===== src/rtl/sevenseg_pkg.sv =====
// Shared constants for the multiplexed seven-segment scanner: the hex glyph
// table (active-low {g,f,e,d,c,b,a}), the blank pattern and the anode-off word.
package sevenseg_pkg;

  localparam logic [6:0] SEG_BLANK = 7'h7F;

  // Wide enough for the largest legal digit count; callers slice what they need.
  localparam logic [15:0] AN_ALL_OFF = 16'hFFFF;

  // Element 0 is the glyph for nibble 0, element 15 the glyph for nibble F.
  localparam logic [15:0][6:0] HEX_SEG_TABLE = {
    7'h0E,   // F
    7'h06,   // E
    7'h21,   // d
    7'h46,   // C
    7'h03,   // b
    7'h08,   // A
    7'h10,   // 9
    7'h00,   // 8
    7'h78,   // 7
    7'h02,   // 6
    7'h12,   // 5
    7'h19,   // 4
    7'h30,   // 3
    7'h24,   // 2
    7'h79,   // 1
    7'h40    // 0
  };

endpackage


===== src/rtl/hex_to_seg7.sv =====
// Combinational hex nibble to active-low seven-segment glyph lookup.
module hex_to_seg7
  import sevenseg_pkg::*;
(
  input  logic [3:0] hex,
  output logic [6:0] seg
);

  // Straight table lookup, no registers.
  always_comb begin
    seg = HEX_SEG_TABLE[hex];
  end

endmodule


===== src/rtl/sevenseg_ndigit_scanner.sv =====
// Time-multiplexed N-digit seven-segment driver with double-buffered display
// data, leading-zero suppression, PWM brightness and anode dead time.
module sevenseg_ndigit_scanner
  import sevenseg_pkg::*;
#(
  parameter int NUM_DIGITS = 8,
  parameter int SCAN_DIV   = 100000,
  parameter int DEAD_CYC   = 2,
  parameter int BRIGHT_W   = 4
)
(
  input  logic                    clk,
  input  logic                    rst_n,
  input  logic [4*NUM_DIGITS-1:0] value,
  input  logic [NUM_DIGITS-1:0]   dp,
  input  logic [NUM_DIGITS-1:0]   blank,
  input  logic                    lz_en,
  input  logic                    load,
  input  logic [BRIGHT_W-1:0]     brightness,
  output logic [6:0]              cathode,
  output logic                    dp_n,
  output logic [NUM_DIGITS-1:0]   an,
  output logic                    frame_done
);

  localparam int PRESC_W = $clog2(SCAN_DIV);
  localparam int IDX_W   = $clog2(NUM_DIGITS);

  localparam logic [PRESC_W-1:0]    PRESC_LAST = PRESC_W'(SCAN_DIV - 1);
  localparam logic [PRESC_W-1:0]    DEAD_END   = PRESC_W'(DEAD_CYC);
  localparam logic [IDX_W-1:0]      IDX_LAST   = IDX_W'(NUM_DIGITS - 1);
  localparam logic [NUM_DIGITS-1:0] AN_OFF     = AN_ALL_OFF[NUM_DIGITS-1:0];

  logic [PRESC_W-1:0]      presc;
  logic [IDX_W-1:0]        idx;
  logic [BRIGHT_W-1:0]     pwm_cnt;
  logic                    presc_tc;
  logic                    wrap;

  logic [4*NUM_DIGITS-1:0] pend_value;
  logic [NUM_DIGITS-1:0]   pend_dp;
  logic [NUM_DIGITS-1:0]   pend_blank;
  logic                    pend_flag;
  logic [4*NUM_DIGITS-1:0] act_value;
  logic [NUM_DIGITS-1:0]   act_dp;
  logic [NUM_DIGITS-1:0]   act_blank;

  logic [NUM_DIGITS-1:0]   lz_mask;
  logic                    lz_run;
  logic [3:0]              cur_nib;
  logic [6:0]              cur_seg;
  logic                    anode_on;
  logic [6:0]              cathode_d;
  logic                    dp_n_d;
  logic [NUM_DIGITS-1:0]   an_d;

  assign presc_tc = (presc == PRESC_LAST);
  assign wrap     = presc_tc && (idx == IDX_LAST);
  assign cur_nib  = act_value[4*idx +: 4];

  hex_to_seg7 u_hex_to_seg7 (
    .hex (cur_nib),
    .seg (cur_seg)
  );

  // Slot prescaler, digit index and free-running PWM counter.
  always_ff @(posedge clk) begin
    if (!rst_n) begin
      presc   <= '0;
      idx     <= '0;
      pwm_cnt <= '0;
    end else begin
      pwm_cnt <= pwm_cnt + BRIGHT_W'(1);
      if (presc_tc) begin
        presc <= '0;
        idx   <= (idx == IDX_LAST) ? '0 : idx + IDX_W'(1);
      end else begin
        presc <= presc + PRESC_W'(1);
      end
    end
  end

  // Double buffer: loads land in pending and only reach active at a frame
  // boundary, so one frame never shows a mix of two loads. A load in the wrap
  // cycle itself bypasses pending and leaves nothing queued.
  always_ff @(posedge clk) begin
    if (!rst_n) begin
      pend_value <= '0;
      pend_dp    <= '0;
      pend_blank <= '0;
      pend_flag  <= 1'b0;
      act_value  <= '0;
      act_dp     <= '0;
      act_blank  <= '0;
    end else if (wrap && load) begin
      act_value  <= value;
      act_dp     <= dp;
      act_blank  <= blank;
      pend_value <= value;
      pend_dp    <= dp;
      pend_blank <= blank;
      pend_flag  <= 1'b0;
    end else begin
      if (wrap && pend_flag) begin
        act_value <= pend_value;
        act_dp    <= pend_dp;
        act_blank <= pend_blank;
        pend_flag <= 1'b0;
      end
      if (load) begin
        pend_value <= value;
        pend_dp    <= dp;
        pend_blank <= blank;
        pend_flag  <= 1'b1;
      end
    end
  end

  // Leading-zero mask: walk down from the top digit while nibbles stay zero;
  // digit 0 is never part of the run so a value of zero still shows "0".
  always_comb begin
    lz_mask = '0;
    lz_run  = lz_en;
    for (int k = NUM_DIGITS - 1; k >= 1; k--) begin
      lz_run     = lz_run && (act_value[4*k +: 4] == 4'h0);
      lz_mask[k] = lz_run;
    end
  end

  // Next output values: anode gated by dead time and PWM duty, glyph blanked
  // on request or suppression while the decimal point keeps following dp.
  always_comb begin
    anode_on  = (presc >= DEAD_END) &&
                ((brightness == '1) || (pwm_cnt < brightness));
    an_d      = AN_OFF;
    if (anode_on) begin
      an_d[idx] = 1'b0;
    end
    cathode_d = (act_blank[idx] || lz_mask[idx]) ? SEG_BLANK : cur_seg;
    dp_n_d    = ~act_dp[idx];
  end

  // Anode, cathode and dp all come from one register stage so the glyph and
  // the anode that lights it always change on the same edge.
  always_ff @(posedge clk) begin
    if (!rst_n) begin
      cathode    <= SEG_BLANK;
      dp_n       <= 1'b1;
      an         <= AN_OFF;
      frame_done <= 1'b0;
    end else begin
      cathode    <= cathode_d;
      dp_n       <= dp_n_d;
      an         <= an_d;
      frame_done <= wrap;
    end
  end

endmodule


===== config.mk =====
export PLATFORM = ihp-sg13g2
export DESIGN_NAME = sevenseg_ndigit_scanner
export DESIGN_NICKNAME = d
export VERILOG_FILES = /design/src/rtl/sevenseg_pkg.sv /design/src/rtl/hex_to_seg7.sv /design/src/rtl/sevenseg_ndigit_scanner.sv
export SDC_FILE = /design/constraint.sdc
export NUM_CORES = 1
export LEC_CHECK = 0
export BUFFER_PORTS_ARGS = -buffer_cell sg13g2_buf_1
export CAP_MARGIN = 40
export CORE_MARGIN = 20
export CORE_UTILIZATION = 54
export CTS_BUF_LIST = sg13g2_buf_4
export DETAILED_ROUTE_END_ITERATION = 7
export PLACE_DENSITY = 0.78
export RECOVER_POWER = 25
export REMOVE_ABC_BUFFERS = 1
export SLEW_MARGIN = 10
export SYNTH_ARGS = -nofsm -noshare
export SYNTH_HDL_FRONTEND = slang
export SYNTH_SLANG_ARGS = --single-unit
export TNS_END_PERCENT = 5

===== constraint.sdc =====
create_clock -name clk -period 1.3 [get_ports clk]
set_input_delay 0.13 -clock clk [delete_from_list [all_inputs] [get_ports clk]]
set_output_delay 0.13 -clock clk [all_outputs]
set_load 0.02 [all_outputs]

==> results.md <==
* Status: finished with violations
* Failing checks: max-fanout violations, negative setup slack
* DRC errors left at 0
* Area contributors post-synth: dfrbpq_1 54%, nand2_1 9.2%, o21ai_1 7.8%
* Clock buffer depth at 3
* Vias per cell at roughly 5.3
* Synthesis Warnings at 1
* Synthesized instance count at 748
* P_leak at 461 nW
* Clk_skew at 0.0222 ns
* Max Clk Rate at 737 MHz
* Final ANT Viol Nets at 0
* Initial Utilization at 56.0%
* Max-fanout violation count at 1
* Max-slew headroom at 91.3%
* Total GRT Usage at 8.65%
* WL final at 23300 um
* Number of synthesized register bits at approximately 140
* # rows at 39
* Hold Vio Cnt, Final at 0
* Post-synth top area share at roughly 54%
* Critical path type: register to register
* DRT iter0 DRCs at 315
* Pwr Total at 8.84 mW
* P&R area growth vs syn at 31.6%
* Setup WS post-layout at -0.0564 ns
* Wire per inst at between 20 and 25 um
* Synth area leader: dfrbpq_1
* Std-Cell Core Area at 22400 um2
* Cts bufs inserted at 49
* H-tree depth at 5
* Routed vias at 6113
* Number of global-route vias before repair at 6302
* Clk root buf: buf_4
* Port Buffers at between 70 and 80
* Final setup viols at 54
* GR Layer Usage Metal4 at 0%
* Gpl congestion at 0.498
* Final hold slack at 0.0403 ns
* Top_reg_cell synth: dfrbpq_1
* Period utilization at 104%
* Well tap count at 0
* Metal2 usage at 22.6%
* IO Pins at 73
* Max-slew violation count at 0
* Global-route wire length before repair at 37600 um
* Syn avg cell area at 16.7 um2
* RSZ-0062 raised after global routing: true
* Drt pass-1 iters at 5
* Placed Area at between 10000 and 15000 um2
* Total grt overflow at 0
* Cell variety after synth at 33
* Critical Path RT at 1.56 ns
* Maximum capacitance violations at 0
* Worst min path class: input port to register
* Die area at between 30000 and 40000 um2
* Worst-skew pair later-pin latency at 0.40 ns
* Final Net Count at 1201
* Critical Path End Type: register
* Worst-Margin Slew at 0.218 ns
* Sequential area share after synthesis at 54.0%
* Critical Path AT at 1.61 ns
* Power Dens Cells at 537 nW/um2
* CTS tree: done
* CP Launch Type: register
* # diodes at 0
* Final instance area at ~16000 um2
* Reg2Reg Launch Point: presc[2]
* Die height at 192 um
* Grt peak-use layer: Metal2
* Largest net degree at the start of global routing at 17
* Hold_sp: rst_n
* Mapped cell area at 12500 um2
* Sink Count at about 140
* Clock slew at reported path FFs at 0.04 ns
* Worst IR Drop VDD at around 0.0071 V
* Die X at 192 um
* CP max FO at 7
* Metal3 Use GR at 13.1%
* Minimum clock period after layout at 1.36 ns
* Initial antenna violation count at 0
* Post-DP HPWL at 17500 um
* CP Launch Point: presc[2]
* Share of layout cells above drive strength 1 at 10.1%
-- repair_timing --
action                                  4_1_cts  5_1_grt
hold endpoints to repair                     57        0
endpoints found under the setup margin       55       71
setup buffers                                 7        1
pin swaps                                    26       27
hold buffers                                 48        0
resized for setup                            16       13
-- cell families after synthesis --
| group | Yosys count | synth area share, % |
|---|---|---|
| XOR/XNOR | 22 | 2.55 |
| multiplexers | 19 | 3.55 |
| buffers and inverters | 66 | 4.90 |
| other | 1 | 0.0580 |
| AND/OR/NAND/NOR | 327 | 21.8 |
| AO/OA/AOI/OAI | 175 | 13.1 |
| flip-flops | 138 | 54.0 |
-- metal layers --
metal	part of all wire (%)	wire length, um
Metal5	0.086	20
Metal2	55	12900
Metal4	2.9	674
Metal3	42	9700
-- synthesized netlist by cell type (2+ instances only) --
master	number
mux2_1	14
buf_4	7
o21ai_1	108
buf_1	33
nand2b_1	57
or2_1	2
a22oi_1	2
nor2_1	32
nand3b_1	3
dfrbpq_1	138
and4_1	3
and2_1	14
buf_2	11
nor3_1	3
and3_1	6
a21oi_1	55
nand3_1	23
inv_1	10
mux4_1	5
xor2_1	13
nor2b_1	6
buf_8	5
nand2_1	158
nand4_1	7
nor4_1	8
xnor2_1	9
a221oi_1	7
a21o_1	3
or4_1	2
-- worst max-delay path, cell delays in order, from the launching register on --
cell	delay, ns
dfrbpq_1	0.18
and4_1	0.19
nand4_1	0.12
buf_4	0.11
buf_2	0.07
nor3_2	0.11
nand3_1	0.13
buf_4	0.13
buf_2	0.10
o21ai_1	0.10
-- final cells by class --
class,instances,area (um2)
inverter,10,58.1
multi-input combinational,543,5170
sequential,138,6770
fill,1036,5890
clock buffer,49,711
tie,138,1000
timing repair buffer,265,2710
clock inverter,10,54.4
-- state kept, by name, indices dropped and copies added (netlist names) --
| name | cells |
|---|---|
| pend_blank | 8 |
| an | 8 |
| act_blank | 8 |
| presc | 17 |
| act_value | 32 |
| pend_value | 32 |
| pend_flag | 1 |
| frame_done | 1 |
| idx | 3 |
| pwm_cnt | 4 |
| act_dp | 8 |
| pend_dp | 8 |
| cathode | 7 |
| dp_n | 1 |
-- path summary, 6_finish.rpt --
check / to / slack, ns / depth (start not counted)
setup / recovery: act_value[30] / -0.06 / 9
hold / removal: pend_flag / 0.04 / 4
setup reg to reg: act_value[30] / -0.06 / 9
hold reg to reg: act_dp[4] / 0.28 / 2
-- power by group --
| part | internal (mW) | switching [mW] |
|---|---|---|
| Combinational | 0.230 | 0.263 |
| Sequential | 5.81 | 0.0331 |
| Clock | 1.40 | 1.12 |
-- through the flow --
stage | setup TNS (ns) | instances | utilization, % | setup WS (ns)
floorplan | -55.26 | 829 | - | -1.08
global placement | -1.35 | 1038 | 65.9 | -0.0519
detailed placement | -2.75 | 1038 | 65.9 | -0.0875
CTS | -1.50 | 1152 | 73.4 | -0.0491
global route | -6.80 | 1153 | 73.7 | -0.162
finish | -1.73 | 1153 | 73.7 | -0.0564
-- placed cells by master (no fill, tap or decap), types with 2 or more instances in the layout --
master,instances
nor4_2,2
buf_4,63
a22oi_1,2
dlygate4sd3_1,48
inv_1,18
nor3_1,3
and4_1,2
inv_2,2
nand2_1,157
mux2_1,14
nand4_1,7
nand3_1,23
or4_1,2
dfrbpq_1,135
o21ai_1,108
buf_2,28
xnor2_1,9
buf_8,12
a21oi_2,2
a21o_1,3
nor2b_1,5
a221oi_1,7
or2_1,2
and2_1,14
a21oi_1,53
buf_1,163
nor4_1,7
mux4_1,5
dfrbpq_2,3
and3_1,6
xor2_1,13
nand2b_1,57
tiehi,138
nor2_1,31
nand3b_1,3
Power figures use the tool's default switching activity.
